`config.mk`:
```
export PLATFORM = ihp-sg13g2
export DESIGN_NAME = bubble_pipe
export DESIGN_NICKNAME = d
export VERILOG_FILES = /design/src/rtl/bubble_pipe.sv
export SDC_FILE = /design/constraint.sdc
export NUM_CORES = 1
export LEC_CHECK = 0
export BUFFER_PORTS_ARGS = -buffer_cell sg13g2_buf_2
export CORE_MARGIN = 20
export CORE_UTILIZATION = 59
export DETAILED_ROUTE_END_ITERATION = 7
export PLACE_DENSITY = 0.91
export SYNTH_ARGS = -nofsm -noshare
export SYNTH_HDL_FRONTEND = slang
export SYNTH_SLANG_ARGS = --single-unit
```
`constraint.sdc`:
```
create_clock -name clk -period 1.65 [get_ports clk]
set_clock_uncertainty 0.1 [all_clocks]
set_input_delay 0.0825 -clock clk [delete_from_list [all_inputs] [get_ports clk]]
set_output_delay 0.0825 -clock clk [all_outputs]
set_load 0.005 [all_outputs]
```
`src/rtl/bubble_pipe.sv`:
```
// bubble_pipe: valid/ready register pipeline with bubble collapse.
// Each stage can accept a new item whenever it is empty, even while
// downstream stalls. With REG_READY=0 the upstream ready is the end of a
// combinational chain from m_ready. With REG_READY=1 a one-entry skid
// register sits in front of stage 0 so that s_ready comes straight from a
// flop. count tracks every item held (stages plus skid).
module bubble_pipe #(
  parameter  int DATA_WIDTH = 8,
  parameter  int STAGES     = 3,
  parameter  int REG_READY  = 0,
  localparam int CAP        = STAGES + REG_READY,
  localparam int CW         = $clog2(CAP + 1)
) (
  input  logic                  clk,
  input  logic                  rst,
  input  logic                  flush,
  input  logic                  s_valid,
  output logic                  s_ready,
  input  logic [DATA_WIDTH-1:0] s_data,
  output logic                  m_valid,
  input  logic                  m_ready,
  output logic [DATA_WIDTH-1:0] m_data,
  output logic [CW-1:0]         count,
  output logic                  empty,
  output logic                  full
);

  localparam logic [CW-1:0] CAP_C = CW'(CAP);

  logic [STAGES-1:0]     valid_q, valid_d;
  logic [DATA_WIDTH-1:0] data_q [STAGES];
  logic [DATA_WIDTH-1:0] data_d [STAGES];
  logic [CW-1:0]         count_q, count_d;

  // stage_rdy[i] is r_i; stage_rdy[STAGES] is the downstream ready.
  logic [STAGES:0]       stage_rdy;

  // Item offered to stage 0 (from the skid or straight from s_data).
  logic                  feed_valid;
  logic [DATA_WIDTH-1:0] feed_data;

  logic                  in_xfer;
  logic                  out_xfer;

  // Ready chain: a stage is ready if the next one is ready or it is empty.
  always_comb begin
    stage_rdy[STAGES] = m_ready;
    for (int i = STAGES - 1; i >= 0; i--) begin
      stage_rdy[i] = stage_rdy[i+1] | ~valid_q[i];
    end
  end

  if (REG_READY == 0) begin : g_comb_ready
    // Upstream sees the raw chain; nothing is accepted during rst or flush.
    assign s_ready    = stage_rdy[0] & ~flush & ~rst;
    assign feed_valid = s_valid & s_ready;
    assign feed_data  = s_data;
  end else begin : g_skid
    logic                  skid_valid_q, skid_valid_d;
    logic [DATA_WIDTH-1:0] skid_data_q, skid_data_d;

    // Ready depends only on the skid flop, breaking the m_ready chain.
    assign s_ready    = ~skid_valid_q & ~flush & ~rst;
    // A held skid entry has priority; otherwise s_data bypasses the skid.
    assign feed_valid = skid_valid_q | (s_valid & s_ready);
    assign feed_data  = skid_valid_q ? skid_data_q : s_data;

    // Skid next state: drain into stage 0 when it frees, capture on a stall.
    always_comb begin
      skid_valid_d = skid_valid_q;
      skid_data_d  = skid_data_q;
      if (skid_valid_q) begin
        if (stage_rdy[0]) begin
          skid_valid_d = 1'b0;
        end
      end else if (s_valid && s_ready && !stage_rdy[0]) begin
        skid_valid_d = 1'b1;
        skid_data_d  = s_data;
      end
    end

    // Skid register; flush drops the entry but leaves its payload alone.
    always_ff @(posedge clk) begin
      if (rst) begin
        skid_valid_q <= 1'b0;
        skid_data_q  <= '0;
      end else if (flush) begin
        skid_valid_q <= 1'b0;
      end else begin
        skid_valid_q <= skid_valid_d;
        skid_data_q  <= skid_data_d;
      end
    end
  end

  assign in_xfer  = s_valid & s_ready;
  assign out_xfer = m_valid & m_ready;

  // Stage next state: a ready stage takes its upstream valid; data moves
  // only with a real item so bubbles leave payloads untouched.
  // NOTE: every variable of a combinational block gets a default on entry;
  // a path that skips an assignment would otherwise infer a latch.
  always_comb begin
    valid_d = valid_q;
    data_d  = data_q;
    if (stage_rdy[0]) begin
      valid_d[0] = feed_valid;
      if (feed_valid) begin
        data_d[0] = feed_data;
      end
    end
    for (int i = 1; i < STAGES; i++) begin
      if (stage_rdy[i]) begin
        valid_d[i] = valid_q[i-1];
        if (valid_q[i-1]) begin
          data_d[i] = data_q[i-1];
        end
      end
    end
  end

  // Occupancy: +1 on input-only, -1 on output-only, hold otherwise.
  always_comb begin
    count_d = count_q;
    if (in_xfer && !out_xfer) begin
      count_d = count_q + 1'b1;
    end else if (!in_xfer && out_xfer) begin
      count_d = count_q - 1'b1;
    end
  end

  // Pipeline state. rst clears everything including payloads; flush clears
  // only the bookkeeping so payload registers keep their last contents.
  // NOTE: sequential state uses non-blocking assignments so every register
  // samples pre-edge values regardless of statement order.
  always_ff @(posedge clk) begin
    if (rst) begin
      valid_q <= '0;
      count_q <= '0;
      // NOTE: the payload array is reset element by element; it is a bank
      // of flops, not a RAM, so a reset value costs nothing special.
      for (int i = 0; i < STAGES; i++) begin
        data_q[i] <= '0;
      end
    end else if (flush) begin
      valid_q <= '0;
      count_q <= '0;
    end else begin
      valid_q <= valid_d;
      data_q  <= data_d;
      count_q <= count_d;
    end
  end

  // Output is suppressed in a rst or flush cycle so nothing leaves.
  assign m_valid = valid_q[STAGES-1] & ~flush & ~rst;
  assign m_data  = data_q[STAGES-1];
  assign count   = count_q;
  assign empty   = (count_q == '0);
  assign full    = (count_q == CAP_C);

endmodule

```
**After elaboration in Yosys (flattened, before gate mapping)**

Cells that the tools add are included.

- Flip-flop bits (word level): 29
- Bits of input ports: 13
- Output and inout bits: 14
- Word-level logic and storage cells: 36

- Add/sub/neg operators: 2
- Equal/unequal tests: 1
- Mux-type cells: 2
- Bitwise logic cells: 14
- Reductions and logical operators: 10

Operator list:

| cell | count |
|---|---|
| $reduce_and 3->1 | 3 |
| $and 1x1->1 | 6 |
| $not 1->1 | 5 |
| $mux 2 | 2 |
| $or 1x1->1 | 3 |
| $add 2x1->2 const B | 1 |
| $eq 2x2->1 const B | 1 |
| $logic_and 1x1->1 | 2 |
| $logic_not 1->1 | 2 |
| $logic_not 2->1 | 1 |
| $reduce_bool 2->1 | 1 |
| $reduce_or 2->1 | 1 |
| $sub 2x1->2 const B | 1 |

**Logic depth before layout (Yosys ltp)**

Gate-level depths: netlist of run 1.

- Depth in word-level cells: 11
- Depth in mapped cells: 7
- Gate-level depth less buffers: 5

**Worst setup path after synthesis of run 1**

OpenSTA, ideal clock, no wires.

- Path type: register -> register
- Start point: register valid_q[2]
- End point: register data_q[10] in the netlist's numbering
- Library setup time: 0.123 ns
- Data arrival time: 0.775 ns
- Data required time: 1.427 ns
- Setup slack: 0.652 ns
- Cell stages (with the launch flop): 7
- Path buffers: 1
- Clock period less this slack: 0.998 ns
- Cells stage by stage: dfrbpq_1 -> nor2b_2 -> nand2_1 -> nand3b_1 -> buf_8 -> mux2_1 -> nor2b_1

- Cells in the longest elaborated chain, start to end: 4

RTL lines:

| what | RTL line | RTL |
|---|---|---|
| start, declared | 30 | `logic [STAGES-1:0] valid_q, valid_d;` |
| start signal, assigned | 149 | `valid_q <= valid_d;` |
| $not 1->1 | 49 | `stage_rdy[i] = stage_rdy[i+1] \| ~valid_q[i];` |
| $or 1x1->1 (2 in a row) | 49 |  |
| $reduce_and 3->1 (no source line) | - |  |
| end signal, assigned | 150 | `data_q <= data_d;` |
| end, declared | 31 | `logic [DATA_WIDTH-1:0] data_q [STAGES];` |

Every way passes these cells.
A chain may end at the register's enable or synchronous reset.

**Worst setup path after layout of run 1**

- Start point: input port rst
- End point: register data_q[20] in the netlist's numbering

- Cells in the longest elaborated chain, start to end: 4

RTL lines:

| what | RTL line | RTL |
|---|---|---|
| start, declared | 15 | `input logic rst,` |
| $not 1->1 | 55 | `assign s_ready = stage_rdy[0] & ~flush & ~rst;` |
| $and 1x1->1 | 55 |  |
| $and 1x1->1 | 56 | `assign feed_valid = s_valid & s_ready;` |
| $reduce_and 3->1 (no source line) | - |  |

Parallel ways exist; a longest one is shown, timed or not.

==> results.ini, run 1 <==
[route]
ant_nets=0
firstDrtPassIters=4
drc_errors=0
initialDrtViolationCount=44
wl_per_cell_um=19.69
vias=1007
wl_mm=4.075
viasPerCell=4.865

[worst_setup_path]
cp_cell_sequence=dlygate4sd3_1 -> buf_2 -> or2_1 -> a21oi_2 -> and2_1 -> nand2_2 -> a21oi_2
cpPeakStageDelay_ns=0.36
crit_type=input port to register
crit_arrival_ns=1.30
required_ns=1.66
path_max_fanout=8
crit_path_frequent_cell=a21oi_2
cp_slowest_cell=dlygate4sd3_1
startpoint_type=input port
critical_path.endpoint_type=register

[logic_synthesis]
synthMuxAreaShare_pct=5.710
synth-compound-area-share_pct=9.422
yosysWarnings=1
syn-cell-area_mm2=0.002542
synth_xor_area_share_pct=1.142
netlist_instances=139
synth.most_common_cell=dfrbpq_1
ys_types=22
yosys.area.top_type=dfrbpq_1
postSynthAreaPerCell_um2=18.29
netlist.area_leader.share_pct=55.89
synth-simple-area-share_pct=21.27
seq_area_frac_synth_pct=55.89
synth_area_leaders=dfrbpq_1 (56%), nand2_1 (7.4%), mux2_1 (5.7%), a21oi_2 (5.1%), a21oi_1 (3.9%)
synth_flop_cell=dfrbpq_1
synth_comb_area_leader=simple AND/OR/NAND/NOR gates
synth_common_cells=dfrbpq_1 (29), nand2_1 (26), a21oi_1 (11)
synth.ff_latch_count=29

[sta]
post-route-min-period_ns=1.296
drv_fanout=0
grt_setup_unrepaired=false
hold_viol=0
finalSetupTns_ns=0
max_slew_margin_pct=83.52
finalCritPeriodShare_pct=78.55
max_freq_mhz=771.5
setup_viol=0
worst_pin_slew_ns=0.4133
maxSlewViolCount=0

[global_routing]
overflow=0
grt_max_degree=9
grt_usage_pct=5.625
grt_pass1_vias=1107
grt_antenna_before_repair=0
grt_pass1_wl_mm=6.667

[floorplanning]
io_pins=27
die_area_mm2=0.01116
taps=0
die_h_um=105.6
start_util_pct=64.38
dieWidth_um=105.6
row_count=16
core_area_mm2=0.003948

[power]
power_leakage_uw=0.06899
pwr-share-clk_pct=20.9
p_sw_share_pct=15.33
vdd_ir_drop_max_uv=3933
p_per_area_mw_per_mm2=414.7
p_int_uw=1104
p_comb_share_pct=5.4
seqPwrFrac_pct=73.7
switchingPower_uw=199.9

[finish]
final_nets=219
area_delta_synth_final_pct=23.70
fin_util_pct=79.64
n_fill_cell=163
diodes=0
stdcell_count=207
drive_gt1_share_pct=26.57

[placed_design]
dp_cells=184
io_buffers=26
place.gp.congestion=0.4927
hpwl_mm=3.180

[clock_network]
cts.sinks=29
cts.clk_slew.worst_paths_ns=0.05
htree_levels=3
cts_buffers=9
clock_latency_ns=0.24
clockBufferDepth=2
cts_root_buf=buf_2
cts_tree=done

[job]
maxCapViolCount=0

[status]
status=finished clean

[hold_path]
worstHoldPathType=input port to register

==> sequential cells by signal, summed over array words and instances, names as in the netlist <==
signal / cells
data_q: 16
m_data: 8
valid_q: 3
count: 2
==> worst max-delay path: cells and delay by family <==
| kind | cells | cell delay (ns) |
|---|---|---|
| AND/OR/NAND/NOR | 3 | 0.55 |
| buffers and inverters | 2 | 0.46 |
| AO/OA/AOI/OAI | 2 | 0.20 |
==> final cells by class <==
| class | count | area [um2] | area share, % |
|---|---|---|---|
| multi-input combinational | 93 | 954.4 | 30.35 |
| sequential | 29 | 1421 | 45.18 |
| clock buffer | 9 | 81.65 | 2.597 |
| tie | 29 | 210.5 | 6.694 |
| timing repair buffer | 41 | 444.5 | 14.14 |
| inverter | 3 | 16.33 | 0.5193 |
| clock inverter | 3 | 16.33 | 0.5193 |
==> placed cells by master (no fill, tap or decap), types with 3 or more instances in the layout <==
cell type | netlist | routed
buf_2 | 0 | 35
dfrbpq_1 | 29 | 29
tiehi | 1 | 29
nand2_1 | 26 | 26
a21oi_1 | 11 | 11
dlygate4sd3_1 | 0 | 11
nor2b_1 | 10 | 10
nand2_2 | 9 | 9
a21oi_2 | 9 | 9
mux2_1 | 8 | 8
inv_1 | 3 | 6
and2_1 | 4 | 4
buf_1 | 10 | 4
nor2_1 | 3 | 3
nand4_1 | 3 | 3
==> final timing paths <==
check | slack, ns | cells past startpoint | from | to
max | 0.35 | 7 | rst | data_q[20]$_SDFFE_PP0P_
min | 0.05 | 4 | m_ready | valid_q[1]$_SDFFE_PP0P_
max reg2reg | 0.36 | 5 | valid_q[2]$_SDFFE_PP0P_ | data_q[10]$_SDFFE_PP0P_
min reg2reg | 0.20 | 2 | data_q[11]$_SDFFE_PP0P_ | m_data[3]$_SDFFE_PP0P_
==> power groups by stage <==
stage | clock [uW] | sequential (uW) | combinational (uW)
CTS | 278 | 961 | 68.7
finish | 272 | 961 | 70.7
global route | 308 | 960 | 77.7
global placement | 0 | 975 | 50.8
detailed placement | 0 | 975 | 52.8
floorplan | 0 | 974 | 37.9
==> per-layer routing <==
layer	part of all wire, %	track usage (%)	wire length [um]
Metal2	60	15.92	2460
Metal3	39	7.702	1604
Metal4	0.25	0	10
Metal5	0	0	0
==> logic make-up (layout without fill, tap and decap cells) <==
group	after synthesis	after routing
AOI/OAI and AO/OA	21	21
xor gates and xnor gates	2	2
buffers and inverters	16	56
DFF	29	29
muxes	8	8
other	1	29
and+or+nand+nor	62	62
==> through the flow <==
stage | setup slack [ns] | cell area, um2 | total power (uW) | hold WS (ns)
floorplan | 0.6525 | 2745 | 1012 | 0.07704
CTS | 0.3551 | 3144 | 1307 | 0.04604
global placement | 0.4528 | 2867 | 1026 | 0.1404
global route | 0.2531 | 3144 | 1345 | 0.05154
finish | 0.3539 | 3144 | 1304 | 0.05246
detailed placement | 0.3828 | 2867 | 1028 | 0.1423
==> timing repair <==
item                                    in CTS  in global routing
endpoints found under the setup margin       0                  0
hold buffers                                11                  0
resized for setup                            0                  0
setup buffers                                0                  0
endpoints found under the hold margin       11                  0
No activity file was read; power rests on OpenSTA's default activity.
==> run 2: changes to the inputs <==
--- a/config.mk
+++ b/config.mk
@@ -7,9 +7,9 @@
 export LEC_CHECK = 0
 export BUFFER_PORTS_ARGS = -buffer_cell sg13g2_buf_2
 export CORE_MARGIN = 20
-export CORE_UTILIZATION = 59
+export CORE_UTILIZATION = 49
 export DETAILED_ROUTE_END_ITERATION = 7
-export PLACE_DENSITY = 0.91
+export PLACE_DENSITY = 0.81
 export SYNTH_ARGS = -nofsm -noshare
 export SYNTH_HDL_FRONTEND = slang
 export SYNTH_SLANG_ARGS = --single-unit
==> constraint.sdc (replaced) <==
create_clock -name clk -period 1.13 [get_ports clk]
set_clock_uncertainty 0.1 [all_clocks]
set_input_delay 0.0565 -clock clk [delete_from_list [all_inputs] [get_ports clk]]
set_output_delay 0.0565 -clock clk [all_outputs]
set_load 0.005 [all_outputs]
==> results.ini, run 2 (synthesized netlist as in run 1, its figures left out) <==
[worst_setup_path]
cpPeakStageDelay_ns=0.39  ; +0.03 ns
cp_cell_sequence=buf_2 -> dlygate4sd3_1 -> nor2_2 -> and2_1 -> nand4_1 -> a21oi_1 -> nand2b_1
rrSetupSlack_ns=0.07  ; -0.29 ns
r2r_start=valid_q[2]$_SDFFE_PP0P_
worstSetupEndpoint=count[1]$_SDFFE_PP0P_
r2r_cells=6  ; +1
startpoint_type=input port
critical_path.endpoint_type=register
rr_endpoint=data_q[11]$_SDFFE_PP0P_
cp_slowest_cell=dlygate4sd3_1
path_max_fanout=5  ; -3
startpoint=flush
required_ns=1.12  ; -0.54 ns
crit_type=input port to register
crit_arrival_ns=1.10  ; -0.20 ns

[power]
power_leakage_uw=0.1189  ; +72%
p_int_uw=1756  ; +59%
seqPwrFrac_pct=68.8  ; -4.9 points
p_sw_share_pct=14.25  ; -1.1 points
vdd_ir_drop_max_uv=7308  ; +86%
pwr-share-clk_pct=26.0  ; +5.1 points
p_per_area_mw_per_mm2=628.4  ; +52%
switchingPower_uw=291.8  ; +46%
p_comb_share_pct=5.2  ; -0.2 points

[clock_network]
clockBufferDepth=2  ; unchanged
htree_levels=3  ; unchanged
cts.clk_slew.worst_paths_ns=0.04  ; about the same
cts_root_buf=buf_4
clock_latency_ns=0.21  ; -0.03 ns
cts.sinks=29  ; unchanged
cts_tree=done
cts_buffers=9  ; unchanged

[route]
viasPerCell=4.886  ; +0.44%
wl_mm=4.044  ; -0.76%
ant_nets=0  ; unchanged
firstDrtPassIters=4  ; unchanged
drc_errors=0  ; unchanged
vias=1031  ; +2.4%
wl_per_cell_um=19.17  ; -2.6%
initialDrtViolationCount=52  ; +18%

[sta]
max_slew_margin_pct=90.48  ; +7.0 points
setup_viol=0  ; unchanged
maxSlewViolCount=0  ; unchanged
post-route-min-period_ns=1.108
max_freq_mhz=902.6
finalCritPeriodShare_pct=98.05
drv_fanout=0  ; unchanged
hold_viol=0  ; unchanged
worst_pin_slew_ns=0.2388  ; -0.1745 ns

[floorplanning]
row_count=18  ; +2
die_area_mm2=0.01255  ; +12%
start_util_pct=52.24  ; -12 points
core_area_mm2=0.004866  ; +23%
dieWidth_um=112.0  ; +6.0%
die_h_um=112.0  ; +6.0%
io_pins=27  ; unchanged
taps=0  ; unchanged

[placed_design]
placedInstanceArea_mm2=0.002876  ; +0.32%
place.gp.congestion=0.4921  ; -0.12%
io_buffers=26  ; unchanged

[finish]
largest-register=data_q
layout_common_cells=dfrbpq_1 (29), tiehi (29), buf_2 (26), nand2_1 (24)
final_nets=223  ; +1.8%
n_fill_cell=247  ; +52%
area_delta_synth_final_pct=28.19
diodes=0  ; unchanged
largest_reg_flops=16  ; unchanged
final_cell_area_mm2=0.003259  ; +3.6%
drive_gt1_share_pct=28.91  ; +2.3 points
fin_util_pct=66.97  ; -13 points

[status]
status=finished clean

[global_routing]
overflow=0  ; unchanged
grt_usage_pct=4.892  ; -0.73 points
grt_pass1_vias=1064  ; -3.9%
grt_antenna_before_repair=0  ; unchanged
grt_max_degree=9  ; unchanged
grt_pass1_wl_mm=6.508  ; -2.4%

[job]
maxCapViolCount=0  ; unchanged

[hold_path]
worstHoldPathType=input port to register

run 2: metrics by stage:
step | total power [uW] | setup slack [ns] | TNS, ns | hold WS (ns) | instances
global placement | 1498 | -0.02883 | -0.2818 | 0.1232 | 185
CTS | 2065 | 0.01469 | 0 | 0.005272 | 208
detailed placement | 1501 | -0.08548 | -0.8064 | 0.1264 | 185
finish | 2048 | 0.02203 | 0 | 0.02313 | 211
global route | 2126 | -0.001424 | -0.001424 | 0.01585 | 211
floorplan | 1478 | 0.1325 | 0 | 0.05104 | 167
run 2: critical path: cells and delay by family:
kind            cells  cell delay (ns)
compound gates      1             0.11
buf+inv             2             0.46
simple gates        4             0.47
run 2: layout make-up:
cell class,count,area (um2),area share [%]
Sequential cell,29,1421,43.60
Multi-Input combinational cell,93,967.1,29.68
Timing Repair Buffer,45,497.1,15.26
Tie cell,29,210.5,6.459
Clock buffer,9,130.6,4.009
Clock inverter,3,16.33,0.5011
Inverter,3,16.33,0.5011
run 2: worst min-delay path by stage:
stage	startpoint	to	slack, ns	depth (start not counted)
after floorplan	s_valid	valid_q[0]$_SDFFE_PP0P_	0.05	2
after global placement	s_data[4]	data_q[20]$_SDFFE_PP0P_	0.12	3
after detailed placement	s_data[4]	data_q[20]$_SDFFE_PP0P_	0.13	3
after CTS	flush	valid_q[0]$_SDFFE_PP0P_	0.005	3
after global routing	flush	valid_q[1]$_SDFFE_PP0P_	0.02	3
final	m_ready	valid_q[1]$_SDFFE_PP0P_	0.02	4
run 2: layer usage:
| layer | wire length [um] | vias to the layer above | track usage (%) | part of all wire, % |
|---|---|---|---|---|
| Metal2 | 2328 | 429 | 13.51 | 58 |
| Metal5 | 0 | - | 0 | 0 |
| Metal4 | 60 | 0 | 0 | 1.5 |
| Metal1 | - | 586 | - | - |
| Metal3 | 1655 | 16 | 6.952 | 41 |
run 2: repair_timing:
action                                 in CTS  in global routing
endpoints found under the hold margin      11                  0
pin swaps                                   0                  5
setup endpoints to repair                  16                 21
gates resized for setup                     1                  5
hold buffers                               11                  0
setup buffers                               1                  3
run 2: power by group through the flow:
| stage | clock network (uW) | registers [uW] | logic [uW] |
|---|---|---|---|
| after floorplan | 0 | 1420 | 55.4 |
| after global placement | 0 | 1420 | 74.8 |
| after detailed placement | 0 | 1420 | 77.0 |
| after CTS | 555 | 1410 | 101 |
| after global routing | 601 | 1410 | 116 |
| final | 532 | 1410 | 106 |
==> run 3: changes to the inputs <==
--- a/config.mk
+++ b/config.mk
@@ -9,7 +9,7 @@
 export CORE_MARGIN = 20
 export CORE_UTILIZATION = 49
 export DETAILED_ROUTE_END_ITERATION = 7
-export PLACE_DENSITY = 0.81
+export PLACE_DENSITY = 0.83
 export SYNTH_ARGS = -nofsm -noshare
 export SYNTH_HDL_FRONTEND = slang
 export SYNTH_SLANG_ARGS = --single-unit
==> results.ini, run 3 (synthesized netlist as in run 1, its figures left out) <==
[sta]
hold_viol=0  ; unchanged
drv_fanout=0  ; unchanged
worst_pin_slew_ns=0.2476  ; +0.008778 ns
finalCritPeriodShare_pct=97.14  ; -0.91 points
max_slew_margin_pct=90.13  ; -0.35 points
setup_viol=0  ; unchanged
finalWorstSetupSlack_ns=0.03232  ; +0.01029 ns
maxSlewViolCount=0  ; unchanged
post-route-min-period_ns=1.098  ; -0.01029 ns
max_freq_mhz=911.0  ; +0.94%
grt_setup_unrepaired=false

[finish]
n_fill_cell=235  ; -4.9%
layout_common_cells=tiehi (29), dfrbpq_1 (28), buf_2 (26), nand2_1 (25)
fin_util_pct=66.93  ; about the same
largest_reg_flops=16  ; unchanged
final_cell_area_mm2=0.003257  ; about the same
mostFrequentLayoutCell=tiehi
largest-register=data_q
drive_gt1_share_pct=29.52  ; +0.61 points
final_nets=222  ; -0.45%
area_delta_synth_final_pct=28.12  ; about the same
diodes=0  ; unchanged
stdcell_count=210  ; -0.47%

[route]
vias=1040  ; +0.87%
wl_mm=4.235  ; +4.7%
firstDrtPassIters=4  ; unchanged
drc_errors=0  ; unchanged
initialDrtViolationCount=33  ; -37%
viasPerCell=4.952  ; +1.4%
wl_per_cell_um=20.17  ; +5.2%
ant_nets=0  ; unchanged

[power]
seqPwrFrac_pct=68.7  ; about the same
power_leakage_uw=0.1208  ; +1.6%
p_comb_share_pct=5.2  ; about the same
vdd_ir_drop_max_uv=7499  ; +2.6%
p_per_area_mw_per_mm2=630.0  ; +0.26%
total_power_uw=2052  ; +0.20%
p_int_uw=1755  ; about the same
p_sw_share_pct=14.45  ; +0.20 points
switchingPower_uw=296.6  ; +1.6%
pwr-share-clk_pct=26.1  ; about the same

[global_routing]
overflow=0  ; unchanged
grt_usage_pct=5.026  ; +0.13 points
grt_antenna_before_repair=0  ; unchanged
grt_max_degree=9  ; unchanged
grt_pass1_vias=1093  ; +2.7%
grt_pass1_wl_mm=6.710  ; +3.1%

[floorplanning]
taps=0  ; unchanged
io_pins=27  ; unchanged
start_util_pct=52.24  ; unchanged
die_area_mm2=0.01255  ; unchanged
die_h_um=112.0  ; unchanged
row_count=18  ; unchanged
core_area_mm2=0.004866  ; unchanged
dieWidth_um=112.0  ; unchanged

[placed_design]
hpwl_mm=3.207
dp_cells=185  ; unchanged
place_ws_ns=-0.09220  ; -0.006717 ns
placedInstanceArea_mm2=0.002876  ; unchanged
io_buffers=26  ; unchanged
place.gp.congestion=0.4909  ; -0.24%

[worst_setup_path]
r2r_start=valid_q[2]$_SDFFE_PP0P_
rrSetupSlack_ns=0.06  ; about the same
required_ns=1.12  ; about the same
crit_type=input port to register
path_max_fanout=4  ; -1
crit_arrival_ns=1.09  ; about the same
r2r_cells=6  ; unchanged
startpoint_type=input port
rr_endpoint=data_q[14]$_SDFFE_PP0P_
critical_path.endpoint_type=register

[status]
status=finished clean

[clock_network]
cts.sinks=29  ; unchanged
clock_latency_ns=0.21  ; about the same
cts_root_buf=buf_4
htree_levels=3  ; unchanged
cts.clk_slew.worst_paths_ns=0.04  ; about the same
cts_tree=done
clockBufferDepth=2  ; unchanged
cts_buffers=9  ; unchanged

[job]
maxCapViolCount=0  ; unchanged

[hold_path]
holdPathEnd=count[0]$_SDFFE_PP0P_
worstHoldPathType=input port to register
min-delay-start=flush
hold_depth=3  ; -1

run 3: cell count changes in the layout (fill, tap and decap cells not counted):
cell	change
buf_4	+1
dfrbpq_1	-1
nand2_1	+1
nand2_2	-1
dfrbpq_2	+1
buf_1	-2
run 3: power groups by stage:
| stage | Combinational [uW] | Sequential, uW | Clock (uW) |
|---|---|---|---|
| finish | 107 | 1410 | 535 |
| global route | 117 | 1410 | 594 |
| CTS | 102 | 1410 | 554 |
| detailed placement | 78.0 | 1420 | 0 |
| global placement | 74.7 | 1420 | 0 |
| floorplan | 55.4 | 1420 | 0 |
run 3: cell type report:
class | instances | area [um2] | share of cell area [%]
clock inverter | 3 | 16.33 | 0.5014
multi-input combinational | 93 | 963.4 | 29.58
inverter | 3 | 16.33 | 0.5014
clock buffer | 9 | 130.6 | 4.011
tie | 29 | 210.5 | 6.462
sequential | 29 | 1422 | 43.68
timing repair buffer | 44 | 497.1 | 15.26
run 3: how the worst max path moves through the flow:
stage / from / end / cells past startpoint / slack [ns]
floorplan: valid_q[2]$_SDFFE_PP0P_ / data_q[10]$_SDFFE_PP0P_ / 6 / 0.13
global placement: valid_q[2]$_SDFFE_PP0P_ / data_q[12]$_SDFFE_PP0P_ / 5 / -0.04
detailed placement: valid_q[2]$_SDFFE_PP0P_ / data_q[14]$_SDFFE_PP0P_ / 5 / -0.09
CTS: valid_q[2]$_SDFFE_PP0P_ / data_q[20]$_SDFFE_PP0P_ / 7 / 0.006
global route: valid_q[2]$_SDFFE_PP0P_ / data_q[8]$_SDFFE_PP0P_ / 6 / 0.001
finish: rst / count[1]$_SDFFE_PP0P_ / 7 / 0.03
run 3: per-stage QoR:
| step | hold WS [ns] | setup TNS, ns |
|---|---|---|
| floorplan | 0.05104 | 0 |
| global placement | 0.1162 | -0.3471 |
| detailed placement | 0.1152 | -0.8271 |
| CTS | 0.006658 | 0 |
| global route | 0.01937 | 0 |
| finish | 0.02434 | 0 |
run 3: timing repair:
| item | in CTS | in global routing |
|---|---|---|
| hold buffers | 11 | 0 |
| resized for setup | 1 | 6 |
| hold endpoints to repair | 11 | 0 |
| setup buffers | 1 | 1 |
| endpoints found under the setup margin | 16 | 16 |
| pin swaps | 0 | 5 |
run 3: worst max-delay path, cell delays in order:
cell and delay [ns]:
buf_2 0.07, dlygate4sd3_1 0.41, nor2_2 0.10, and2_1 0.13, nand4_1 0.15, a21oi_1 0.10, nand2b_1 0.07
run 3: metal layers:
| layer | global-route usage, % | routed length [um] | up-vias | share of wire, % |
|---|---|---|---|---|
| Metal5 | 0 | 0 | - | 0 |
| Metal4 | 0 | 197 | 0 | 4.7 |
| Metal3 | 7.097 | 1675 | 26 | 40 |
| Metal2 | 13.93 | 2362 | 429 | 56 |
| Metal1 | - | - | 585 | - |
